### src/rtl/vga_timing_pkg.sv
// rtl/vga_timing_pkg.sv - 640x480@60 timing constants and raster region type
package vga_timing_pkg;

    localparam int H_VISIBLE_DEF = 640;
    localparam int H_FP_DEF      = 16;
    localparam int H_SYNC_DEF    = 96;
    localparam int H_BP_DEF      = 48;
    localparam int V_VISIBLE_DEF = 480;
    localparam int V_FP_DEF      = 10;
    localparam int V_SYNC_DEF    = 2;
    localparam int V_BP_DEF      = 33;

    localparam int H_TOTAL_DEF = H_VISIBLE_DEF + H_FP_DEF + H_SYNC_DEF + H_BP_DEF;
    localparam int V_TOTAL_DEF = V_VISIBLE_DEF + V_FP_DEF + V_SYNC_DEF + V_BP_DEF;

    typedef enum logic [1:0] {
        VIS  = 2'd0,
        FP   = 2'd1,
        SYNC = 2'd2,
        BP   = 2'd3
    } region_e;

    function automatic int axis_total(input int vis, input int fp, input int sync, input int bp);
        return vis + fp + sync + bp;
    endfunction

endpackage

### src/rtl/vga_axis_decode.sv
// rtl/vga_axis_decode.sv - combinational region decoder for one raster axis
//   cnt      : raster count for this axis
//   region   : VIS / FP / SYNC / BP (anything past the sync region reads as BP)
//   visible  : count inside the visible window
//   in_sync  : count inside the sync pulse
//   in_range : count below the axis total
module vga_axis_decode #(
    parameter int VISIBLE = vga_timing_pkg::H_VISIBLE_DEF,
    parameter int FP      = vga_timing_pkg::H_FP_DEF,
    parameter int SYNC    = vga_timing_pkg::H_SYNC_DEF,
    parameter int BP      = vga_timing_pkg::H_BP_DEF
) (
    input  logic [15:0]              cnt,
    output vga_timing_pkg::region_e  region,
    output logic                     visible,
    output logic                     in_sync,
    output logic                     in_range
);

    // The axis parameters name the package literals, so those are referenced qualified.
    localparam logic [15:0] VIS_END   = 16'(VISIBLE);
    localparam logic [15:0] FP_END    = 16'(VISIBLE + FP);
    localparam logic [15:0] SYNC_END  = 16'(VISIBLE + FP + SYNC);
    localparam logic [15:0] TOTAL     = 16'(vga_timing_pkg::axis_total(VISIBLE, FP, SYNC, BP));

    always_comb begin
        region = vga_timing_pkg::BP;
        if (cnt < VIS_END) begin
            region = vga_timing_pkg::VIS;
        end else if (cnt < FP_END) begin
            region = vga_timing_pkg::FP;
        end else if (cnt < SYNC_END) begin
            region = vga_timing_pkg::SYNC;
        end
    end

    assign visible  = (region == vga_timing_pkg::VIS);
    assign in_sync  = (region == vga_timing_pkg::SYNC);
    assign in_range = (cnt < TOTAL);

endmodule

### src/rtl/vga_sync_gen.sv
// rtl/vga_sync_gen.sv - registered VGA sync/blank/coordinate generator with counter checker
//   clk, rst         : clock, synchronous active-high reset
//   pix_en           : pixel tick; hcnt/vcnt sampled only when high
//   hcnt, vcnt       : raster counts from the counter chain
//   hsync, vsync     : sync outputs at SYNC_ACTIVE level inside the sync regions
//   video_on, x, y   : visible flag and pixel coordinates (0 outside the window)
//   line_start       : one-clk pulse after sampling hcnt==0
//   frame_start      : one-clk pulse after sampling hcnt==0, vcnt==0
//   frame_cnt        : frame_start counter, wraps
//   cnt_err          : sticky malformed-sequence flag
module vga_sync_gen
    import vga_timing_pkg::*;
#(
    parameter int   H_VISIBLE   = H_VISIBLE_DEF,
    parameter int   H_FP        = H_FP_DEF,
    parameter int   H_SYNC      = H_SYNC_DEF,
    parameter int   H_BP        = H_BP_DEF,
    parameter int   V_VISIBLE   = V_VISIBLE_DEF,
    parameter int   V_FP        = V_FP_DEF,
    parameter int   V_SYNC      = V_SYNC_DEF,
    parameter int   V_BP        = V_BP_DEF,
    parameter logic SYNC_ACTIVE = 1'b0
) (
    input  logic        clk,
    input  logic        rst,
    input  logic        pix_en,
    input  logic [15:0] hcnt,
    input  logic [15:0] vcnt,
    output logic        hsync,
    output logic        vsync,
    output logic        video_on,
    output logic [9:0]  x,
    output logic [9:0]  y,
    output logic        line_start,
    output logic        frame_start,
    output logic [15:0] frame_cnt,
    output logic        cnt_err
);

    localparam logic [15:0] H_LAST = 16'(axis_total(H_VISIBLE, H_FP, H_SYNC, H_BP) - 1);
    localparam logic [15:0] V_LAST = 16'(axis_total(V_VISIBLE, V_FP, V_SYNC, V_BP) - 1);

    region_e h_region, v_region;
    logic    h_visible, v_visible, h_in_sync, v_in_sync, h_in_range, v_in_range;

    vga_axis_decode #(
        .VISIBLE(H_VISIBLE), .FP(H_FP), .SYNC(H_SYNC), .BP(H_BP)
    ) u_h_decode (
        .cnt(hcnt), .region(h_region), .visible(h_visible),
        .in_sync(h_in_sync), .in_range(h_in_range)
    );

    vga_axis_decode #(
        .VISIBLE(V_VISIBLE), .FP(V_FP), .SYNC(V_SYNC), .BP(V_BP)
    ) u_v_decode (
        .cnt(vcnt), .region(v_region), .visible(v_visible),
        .in_sync(v_in_sync), .in_range(v_in_range)
    );

    logic        hsync_q, hsync_d, vsync_q, vsync_d, video_on_q, video_on_d;
    logic [9:0]  x_q, x_d, y_q, y_d;
    logic        line_start_q, line_start_d, frame_start_q, frame_start_d;
    logic [15:0] frame_cnt_q, frame_cnt_d;
    logic        cnt_err_q, cnt_err_d, hist_valid_q, hist_valid_d;
    logic [15:0] prev_h_q, prev_h_d, prev_v_q, prev_v_d;

    logic [15:0] v_expect;
    logic        seq_bad;

    // Line wrap must advance vcnt by exactly one (mod total); mid-line vcnt must hold.
    always_comb begin
        v_expect = (prev_v_q == V_LAST) ? 16'd0 : prev_v_q + 16'd1;
        seq_bad  = !h_in_range || !v_in_range
                 || ((prev_h_q != H_LAST) && (vcnt != prev_v_q))
                 || ((prev_h_q == H_LAST) && (vcnt != v_expect));
    end

    always_comb begin
        hsync_d       = hsync_q;
        vsync_d       = vsync_q;
        video_on_d    = video_on_q;
        x_d           = x_q;
        y_d           = y_q;
        line_start_d  = 1'b0;
        frame_start_d = 1'b0;
        frame_cnt_d   = frame_cnt_q;
        cnt_err_d     = cnt_err_q;
        hist_valid_d  = hist_valid_q;
        prev_h_d      = prev_h_q;
        prev_v_d      = prev_v_q;
        if (pix_en) begin
            hsync_d       = h_in_sync ? SYNC_ACTIVE : ~SYNC_ACTIVE;
            vsync_d       = v_in_sync ? SYNC_ACTIVE : ~SYNC_ACTIVE;
            video_on_d    = h_visible && v_visible;
            x_d           = ((h_region == VIS) && (v_region == VIS)) ? hcnt[9:0] : 10'd0;
            y_d           = ((h_region == VIS) && (v_region == VIS)) ? vcnt[9:0] : 10'd0;
            line_start_d  = (hcnt == 16'd0);
            frame_start_d = (hcnt == 16'd0) && (vcnt == 16'd0);
            if (frame_start_d) begin
                frame_cnt_d = frame_cnt_q + 16'd1;
            end
            // First sample after reset only seeds the history.
            if (hist_valid_q && seq_bad) begin
                cnt_err_d = 1'b1;
            end
            hist_valid_d = 1'b1;
            prev_h_d     = hcnt;
            prev_v_d     = vcnt;
        end
    end

    always_ff @(posedge clk) begin
        if (rst) begin
            hsync_q       <= ~SYNC_ACTIVE;
            vsync_q       <= ~SYNC_ACTIVE;
            video_on_q    <= 1'b0;
            x_q           <= 10'd0;
            y_q           <= 10'd0;
            line_start_q  <= 1'b0;
            frame_start_q <= 1'b0;
            frame_cnt_q   <= 16'd0;
            cnt_err_q     <= 1'b0;
            hist_valid_q  <= 1'b0;
            prev_h_q      <= 16'd0;
            prev_v_q      <= 16'd0;
        end else begin
            hsync_q       <= hsync_d;
            vsync_q       <= vsync_d;
            video_on_q    <= video_on_d;
            x_q           <= x_d;
            y_q           <= y_d;
            line_start_q  <= line_start_d;
            frame_start_q <= frame_start_d;
            frame_cnt_q   <= frame_cnt_d;
            cnt_err_q     <= cnt_err_d;
            hist_valid_q  <= hist_valid_d;
            prev_h_q      <= prev_h_d;
            prev_v_q      <= prev_v_d;
        end
    end

    assign hsync       = hsync_q;
    assign vsync       = vsync_q;
    assign video_on    = video_on_q;
    assign x           = x_q;
    assign y           = y_q;
    assign line_start  = line_start_q;
    assign frame_start = frame_start_q;
    assign frame_cnt   = frame_cnt_q;
    assign cnt_err     = cnt_err_q;

endmodule

### config.mk
export PLATFORM = asap7
export DESIGN_NAME = vga_sync_gen
export DESIGN_NICKNAME = d
export VERILOG_FILES = /design/src/rtl/vga_timing_pkg.sv /design/src/rtl/vga_axis_decode.sv /design/src/rtl/vga_sync_gen.sv
export SDC_FILE = /design/constraint.sdc
export NUM_CORES = 1
export LEC_CHECK = 0
export ABC_AREA = 1
export BUFFER_PORTS_ARGS = -buffer_cell BUFx4_ASAP7_75t_R
export CAP_MARGIN = 30
export CORE_MARGIN = 3
export CORE_UTILIZATION = 45
export CORNER = TC
export CTS_BUF_LIST = BUFx4_ASAP7_75t_R
export DETAILED_ROUTE_END_ITERATION = 8
export PLACE_DENSITY = 0.74
export SLEW_MARGIN = 15
export SYNTH_ARGS = -nofsm -noshare
export SYNTH_HDL_FRONTEND = slang
export SYNTH_SLANG_ARGS = --single-unit
export TNS_END_PERCENT = 20
### constraint.sdc
# times in ps, capacitances in fF
create_clock -name clk -period 271 [get_ports clk]
set_input_delay 27.1 -clock clk [delete_from_list [all_inputs] [get_ports clk]]
set_output_delay 27.1 -clock clk [all_outputs]
set_load 2 [all_outputs]
# Word-level counts from Yosys, hierarchy flattened
# Cells that the tools add are included.
classes:
  div: 0
  n_addsub: 2
  muxes: 11
  n_eq_ne: 7
  shifts: 0
  multipliers: 0
  order_cmp: 8
  n_bitwise: 1
  n_reduce_logical: 17
op_table:
  columns: ["op", "count"]
  rows:
  - ["$lt 16x10->1 const B", 5]
  - ["$lt 16x9->1 const B", 3]
  - ["$add 16x1->16 const B", 2]
  - ["$eq 16x10->1 const B", 2]
  - ["$logic_not 16->1", 2]
  - ["$ne 16x16->1", 2]
  - ["$mux 10", 2]
  - ["$mux 16", 1]
  - ["$ne 16x10->1 const B", 1]
  - ["$mux 2", 4]
  - ["$logic_and 1x1->1", 5]
  - ["$eq 2x2->1 const B", 2]
  - ["$logic_not 2->1", 2]
  - ["$mux 1", 4]
  - ["$reduce_and 2->1", 2]
  - ["$logic_or 1x1->1", 3]
  - ["$logic_not 1->1", 2]
  - ["$reduce_or 2->1", 1]
  - ["$not 1->1", 1]
totals:
  register_bits: 75
  latchBits: 0
  mem_count: 0
  rom_bits: 0
  ram_bits: 0
  inputBits: 35

# Logic depth before layout (Yosys ltp)
# Gate-level depths: netlist (run 1).
depth:
  ltp_word: 7
  mapped_depth: 14
  ltp_nobuf: 13

# Cells and area by module
# From an unflattened synthesis (run 1), not the netlist that was laid out.
hier_totals:
  cells_unflattened: 508
  hier_area_um2: 64.721
modules_own_cells:
  columns: ["mod", "n_inst", "cells_each", "seq_area_each_um2", "area_per_inst_um2"]
  rows:
  - ["vga_sync_gen", 1, 455, 21.870, 59.311]
  - ["vga_axis_decode (u_v_decode)", 1, 29, 0.000, 2.829]
  - ["vga_axis_decode (u_h_decode)", 1, 24, 0.000, 2.581]

# Worst setup path after synthesis (run 1)
# No wires, ideal clock.
synth_path:
  kind: "reg-to-reg"
  from: "register prev_v_q[2]"
  to: "register cnt_err_q, in the netlist cnt_err"
  n_path_buf: 0
  t_arrival_ps: 268.5
  setup_time_ps: 21.6
  path_stages_with_launch: 13
  required_ps: 249.4
  setup_slack_ps: -19.1
  cell_sequence: "DFFHQNx1 -> NOR2x1 -> NAND2x1 -> NOR2x1 -> INVx1 -> NOR2x1 -> OAI21x1 -> AOI21x1 -> NAND2x1 -> NOR2x1 -> AOI21x1 -> OAI21x1 -> AOI21x1"
synth_between:
  elab_chain_cells: 7
  word_cells_on_any_way: 11
  cone_classes: "add/sub (1); eq/ne (3); mux (1); reduce/logical (6)"
synth_rtl:
  columns: ["item", "line_no", "rtl"]
  rows:
  - ["from (decl)", "vga_sync_gen.sv:65", "logic [15:0] prev_h_q, prev_h_d, prev_v_q, prev_v_d;"]
  - ["from (signal assigned)", "vga_sync_gen.sv:138", "prev_v_q <= prev_v_d;"]
  - ["$add 16x1->16 or $eq 16x10->1 (tied branches)", "vga_sync_gen.sv:72", "v_expect = (prev_v_q == V_LAST) ? 16'd0 : prev_v_q + 16'd1;"]
  - ["$mux 16", "vga_sync_gen.sv:72", null]
  - ["$ne 16x16->1", "vga_sync_gen.sv:75", "|| ((prev_h_q == H_LAST) && (vcnt != v_expect));"]
  - ["$logic_and 1x1->1", "vga_sync_gen.sv:75", null]
  - ["$logic_or 1x1->1 *", "vga_sync_gen.sv:75", null]
  - ["$logic_and 1x1->1 *", "vga_sync_gen.sv:103", "if (hist_valid_q && seq_bad) begin"]
  - ["$reduce_and 2->1 (no line) *", null, null]
  - ["to (signal assigned)", "vga_sync_gen.sv:135", "cnt_err_q <= cnt_err_d;"]
  - ["to (decl)", "vga_sync_gen.sv:64", "logic cnt_err_q, cnt_err_d, hist_valid_q, hist_valid_d;"]
# Mark *: on every way between the ends. The rest lies on a longest branch, timed or not.
# A chain may end at the register's enable or synchronous reset.

# Worst setup path after layout (run 1)
layout_path:
  from: "register prev_v_q[1]"
  to: "register cnt_err_q, in the netlist cnt_err"
# Same word-level chain as after synthesis.

==> results of run 1 <==
==> cell usage in the layout (no fill, tap or decap), types with 2 or more instances in the layout <==
| master | instances |
|---|---|
| AND5x1 | 4 |
| NOR2x1 | 83 |
| OR3x1 | 8 |
| AND4x1 | 7 |
| BUFx4 | 84 |
| NOR2x2 | 4 |
| OA211x2 | 15 |
| INVx2 | 4 |
| OA21x2 | 52 |
| BUFx3 | 72 |
| INVx1 | 76 |
| AOI21x1 | 9 |
| OAI21x1 | 5 |
| BUFx6f | 3 |
| OR2x2 | 2 |
| AND3x1 | 10 |
| NOR3x2 | 2 |
| XNOR2x2 | 2 |
| AND2x2 | 29 |
| BUFx2 | 10 |
| NAND2x1 | 55 |
| DFFHQNx1 | 73 |
| AO21x1 | 11 |
| XOR2x2 | 30 |
| INVx3 | 3 |
| NAND2x2 | 3 |
| NOR3x1 | 3 |
| NAND3x1 | 5 |
| NAND3x2 | 2 |
| INVx4 | 2 |
| AND4x2 | 2 |
==> worst max-delay path, cell delays in order (launching register included) <==
cell	delay, ps
DFFHQNx2	77
BUFx3	28
XOR2x2	28
XOR2x2	34
NOR2x1	13
NAND2x1	13
NOR2x1	12
NAND2x1	16
NOR3x1	16
AOI21x1	15
OAI21x1	12
AOI21x1	12
==> area by class of cell <==
type	count	area, um2	share of cell area [%]
clock buffer	9	0.9185	1.137
clock inverter	7	0.7436	0.9202
inverter	79	3.528	4.367
multi-input combinational	346	36.41	45.06
sequential	74	21.59	26.72
tap	84	2.449	3.031
tie	1	0.04374	0.05413
timing repair buffer	160	15.12	18.71
==> cells by family after synthesis <==
group | Yosys count | share of synthesized area [%]
flip-flops | 74 | 34.20
other | 1 | 0.06933
AND/OR/NAND/NOR | 221 | 33.88
XOR/XNOR | 32 | 8.135
AO/OA/AOI/OAI | 93 | 15.58
buffers and inverters | 100 | 8.135
==> state kept, by name, indices dropped and copies added (netlist names), 9 cells and up <==
name / flops
frame_cnt: 16
prev_h_q: 16
prev_v_q: 16
x: 10
y: 9
==> path summary, 6_finish.rpt <==
kind	slack, ps	from	end	cells after the start
max	-18	prev_v_q[1]	cnt_err	11
min reg2reg	54	cnt_err	cnt_err	1
max reg2reg	-18	prev_v_q[1]	cnt_err	11
min	9	vcnt[10]	prev_v_q[10]	3
==> where the power goes <==
group          leakage [uW]  internal (uW)  switching, uW
clock               0.00165           70.5            124
sequential           0.0165            334           10.6
combinational        0.0580           83.5           66.9
==> metal layers <==
metal  vias up  share of wire [%]
M1        1932                  -
M2        2489                 38
M3         210                 46
M4          70                 11
M5           2                4.5
M6           0                  0
M7           -                  0
==> per-stage QoR <==
stage               worst slack [ps]  TNS [ps]  util, %  area (um2)  std cells
detailed placement            -19.67    -250.9    58.45       78.03        730
global route                  -27.42    -39.20    60.53       80.80        760
floorplan                     -14.19    -16.85        -       63.16        521
global placement              -15.16    -163.8    58.45       78.03        730
finish                        -18.34    -18.34    60.53       80.80        760
CTS                           -14.61    -14.61    60.34       80.55        757
==> repair_timing <==
action | in CTS | in global routing
setup buffers | 3 | 1
pin swaps | 10 | 2
hold endpoints to repair | 12 | 2
gates resized for setup | 1 | 1
setup endpoints to repair | 1 | 4
hold buffers | 8 | 2
==> flow_metrics.tcl, run 1 <==
set metrics [dict create \
    root_buffer "BUFx4" \
    powerDensity_nw_per_um2 8527 \
    m2_length_um 547 \
    finalSetupViolations 1 \
    skew_ps 3.522 \
    routed_via_density 6.188 \
    path_clk_slew_ps 25 \
    grt-busiest-layer "M2" \
    synthesis.nets 556 \
    grtUsagem4_pct 2.806 \
    cp.required_ps 323 \
    rows 42 \
    grt_pass1_vias 4528 \
    numCtsBuffers 9 \
    cap_violations 0 \
    die-area_um2 318.3 \
    synth_most_common_cell "NOR2x1" \
    endpoint_kind "flip-flop" \
    n_antenna_cell 0 \
    cts_max_level 3 \
    cts_tree "built" \
    fmax_mhz 3456 \
    yosys.area.top_type_share_pct 34.20 \
    min_path_type "primary input to flip-flop" \
    synthTopCellsByCount "83 x NOR2x1, 77 x INVx1, 74 x DFFHQNx1" \
    syn_area_per_cell_um2 0.1211 \
    core_um2 133.5 \
    fin_ws_ps -18.34 \
    cp.arrival_ps 341 \
    route.m3.wl_um 650 \
    drt.antenna.violating_nets 0 \
    finalHoldViolCount 0 \
    dr_wl_m4_um 158 \
    grt_usage_pct 5.434 \
    rsz0062_at_grt "yes" \
    die_w_um 17.84 \
    report.final.slew_viol_count 0 \
    layout-drive-gt1-share_pct 47.93 \
    grt_pass1_wl_mm 2.241 \
    ys_ff_latch 74 \
    max_slew_margin_pct 65.61 \
    vias 4703 \
    finalPower_uw 689.0 \
    critPathMaxFanout 5 \
    insertion_delay_ps 65 \
    startpoint_type "flip-flop" \
    netlist-cell-type-count 32 \
    whs_ps 9.295 \
    fin_crit_ps 289.3 \
    vdd_drop_max_v 0.003023 \
    drt_iter0_drc 77 \
    yosysTopAreaCell "DFFHQNx1" \
    synthToLayoutAreaGrowth_pct 28.08 \
    seq_area_frac_synth_pct 34.20 \
    crit_type "flip-flop to flip-flop" \
    use_m3_pct 10.28 \
    totalWireLength_mm 1.421 \
    drc 0 \
    fin_crit_sh_pct 106.8 \
    yosys_warnings 1 \
    use_m2_pct 11.47 \
    syn-instance-count 521 \
    leakagePower_uw 0.07616 \
    synth_area_leaders "DFFHQNx1 34%, NOR2x1 12%, OA21x2 8.4%, NAND2x1 7.8%, XOR2x2 7.6%" \
    start_util_pct 47.26 \
    die_y_um 17.84 \
    clock_path_buffers 2 \
    synth-async-reset-ratio_pct 0 \
    grt_max_degree 36 \
    drt-pass1-iter-count 4 \
    worst_pin_slew_ps 110.0 \
    nets 706 \
    synth_ff_type "DFFHQNx1" \
    fillers 693 \
    synth_area_um2 63.09 \
    cts_sinks 74 \
    wire_per_inst_um 1.870 \
    ios 77 \
    status "complete, but fails checks" \
    overflow 0 \
    numPortBuffers 75 \
    hpwl_mm 1.151 \
    failed_checks "setup timing" \
    place_congestion 0.5716 \
]
No activity file was read; power rests on OpenSTA's default activity.
==> run 2: changes to the inputs <==
- ABC_AREA: 1 -> not set
- SYNTH_HIERARCHICAL: not set -> 1
- SYNTH_MINIMUM_KEEP_SIZE: not set -> 0
==> run 2 against run 1 <==
The flow still finishes with violations (setup timing); power shrank 6.5%; critical path depth is 4 lower; clock power down 11%; non-clock buffer count shrank 1; global-route usage rose by 0.14 points; critical path type unchanged; largest power group unchanged.
==> flow_metrics.tcl, run 2 <==
set metrics [dict create \
    drt-pass1-iter-count 4 \
    root_buffer "BUFx4" \
    insertion_delay_ps 62 \
    max_slew_margin_pct 46.97 \
    drt_iter0_drc 104 \
    cts_sinks 75 \
    routed_via_density 6.847 \
    die_y_um 17.28 \
    synthTopCellsByCount "75 x DFFHQNx1, 63 x INVx1, 44 x NAND2x1" \
    drt.antenna.violating_nets 0 \
    overflow 0 \
    cp.required_ps 330 \
    rr_worst_depth 7 \
    grt_pass1_vias 4276 \
    synth_most_common_cell "DFFHQNx1" \
    postPlaceCellArea_um2 72.21 \
    finalHoldViolCount 0 \
    cap_violations 0 \
    min_path_type "primary input to flip-flop" \
    vias 4622 \
    numCtsBuffers 9 \
    crit_type "flip-flop to flip-flop" \
    path_clk_slew_ps 24 \
    vdd_drop_max_v 0.004812 \
    ys_ff_latch 75 \
    wire_per_inst_um 2.074 \
    grt_usage_pct 5.571 \
    cp.arrival_ps 354 \
    cts_resized 0 \
    ios 77 \
    rsz0062_at_grt "yes" \
    numPortBuffers 76 \
    powerDensity_nw_per_um2 8718 \
    reg2reg_slack_ps -24 \
    syn_area_per_cell_um2 0.1277 \
    fin_ws_ps -24.07 \
    finish.utilization_pct 60.93 \
    seq_area_um2 21.87 \
    final_area_um2 73.91 \
    netlist-cell-type-count 31 \
    fillers 640 \
    synth_area_leaders "DFFHQNx1 38%, OA211x2 7.1%, NAND2x1 6.7%, XOR2x2 5.6%, INVx1 4.8%" \
    yosysTopAreaCell "DFFHQNx1" \
    report.final.slew_viol_count 0 \
    cts_max_level 3 \
    startpoint_type "flip-flop" \
    totalWireLength_mm 1.400 \
    r2r-start "prev_v_q[0]" \
    failed_checks "setup timing" \
    synth_ff_type "DFFHQNx1" \
    clock_path_buffers 2 \
    rows 40 \
    place_congestion 0.5781 \
    preCtsSetupSlack_ps -88.94 \
    fmax_mhz 3389 \
    synth-async-reset-ratio_pct 0 \
    final_cell_mix "85 x BUFx4, 75 x DFFHQNx1, 75 x BUFx3, 62 x INVx1, 44 x NAND2x1" \
    status "complete, but fails checks" \
    worst_pin_slew_ps 169.7 \
    synth_area_um2 57.23 \
    cts_setup_buffers 0 \
    drc 0 \
    critPathMaxFanout 4 \
    hold_path_depth 2 \
    leakagePower_uw 0.07195 \
    fin_crit_ps 295.1 \
    hpwl_mm 1.140 \
    grt_pass1_wl_mm 2.156 \
    grt_max_degree 65 \
    yosys_warnings 34 \
    die-area_um2 298.5 \
    multiInputGateArea_um2 30.72 \
    synthesis.nets 483 \
    endpoint_kind "flip-flop" \
    tns_ps -68.72 \
    die_w_um 17.28 \
    finalSetupViolations 8 \
    start_util_pct 47.18 \
    layout-drive-gt1-share_pct 45.38 \
    r2r_end "cnt_err" \
    skew_ps 3.551 \
    cts_tree "built" \
    stdcell_count 675 \
    hold_path_end "prev_v_q[5]" \
    fin_crit_sh_pct 108.9 \
    hp-start "vcnt[5]" \
    yosys.area.top_type_share_pct 38.22 \
    core_um2 121.3 \
    n_antenna_cell 0 \
    layout_commonest_cell "BUFx4" \
    synthToLayoutAreaGrowth_pct 29.15 \
    dp_cells 655 \
    seq_area_frac_synth_pct 38.22 \
    syn-instance-count 448 \
    nets 628 \
]
## run 2: power by group
group	leakage [uW]	internal (uW)	switching (uW)
clock	0.00133	64.4	107
sequential	0.0167	336	7.22
combinational	0.0539	72.2	57.0
## run 2: layer usage
metal | routed length [um] | GRT usage (%) | vias to the layer above
M7 | 0 | 0 | -
M6 | 0 | 0 | 0
M5 | 61 | 1.890 | 0
M4 | 173 | 3.058 | 64
M3 | 677 | 11.12 | 248
M2 | 489 | 11.09 | 2447
M1 | - | - | 1863
## run 2: worst max-delay path, cell delays in order, from the launching register on
cell      delay, ps
DFFHQNx1         56
OR4x1            51
OR3x1            34
XNOR2x2          29
AND4x1           31
AND4x1           31
AND5x1           45
OAI21x1          11
## run 2: how the worst max path moves through the flow
stage / depth (start not counted) / start / slack, ps / to
2_1_floorplan: 7 / hcnt[4] / -62 / frame_cnt[13]
4_1_cts: 8 / prev_v_q[0] / -25 / cnt_err
6_report: 7 / prev_v_q[0] / -24 / cnt_err
5_1_grt: 8 / prev_v_q[0] / -33 / cnt_err
3_5_place_dp: 8 / vcnt[8] / -89 / frame_cnt[8]
3_3_place_gp: 8 / vcnt[8] / -89 / frame_cnt[8]
## run 2: per-stage QoR
step	total power (uW)	hold slack, ps
4_1_cts	645.9	2.818
6_report	644.3	4.980
3_5_place_dp	483.7	49.94
5_1_grt	664.3	0.7744
3_3_place_gp	482.4	49.54
2_1_floorplan	435.6	21.81
## run 2: kinds of logic (layout without fill, tap and decap cells)
| kind of cell | after synthesis | count (layout) | share of synthesized area (%) |
|---|---|---|---|
| buffers and inverters | 89 | 236 | 8.102 |
| xor gates and xnor gates | 31 | 31 | 8.739 |
| AOI/OAI and AO/OA | 86 | 86 | 16.79 |
| DFF | 75 | 75 | 38.22 |
| and+or+nand+nor | 167 | 167 | 28.15 |
## run 2: what timing repair did
item                                   4_1_cts  5_1_grt
endpoints found under the hold margin        5        2
pin swaps                                    3        4
setup endpoints to repair                    6        8
hold buffers                                 5        2
## run 2: area by class of cell
| type | count | share of cell area [%] |
|---|---|---|
| multi-input cells | 284 | 41.57 |
| flip-flops and latches | 75 | 29.59 |
| repair buffers | 159 | 20.26 |
| inverters | 64 | 3.827 |
| well taps | 80 | 3.156 |
| clock buffers | 9 | 1.243 |
| clock inverters | 4 | 0.3551 |
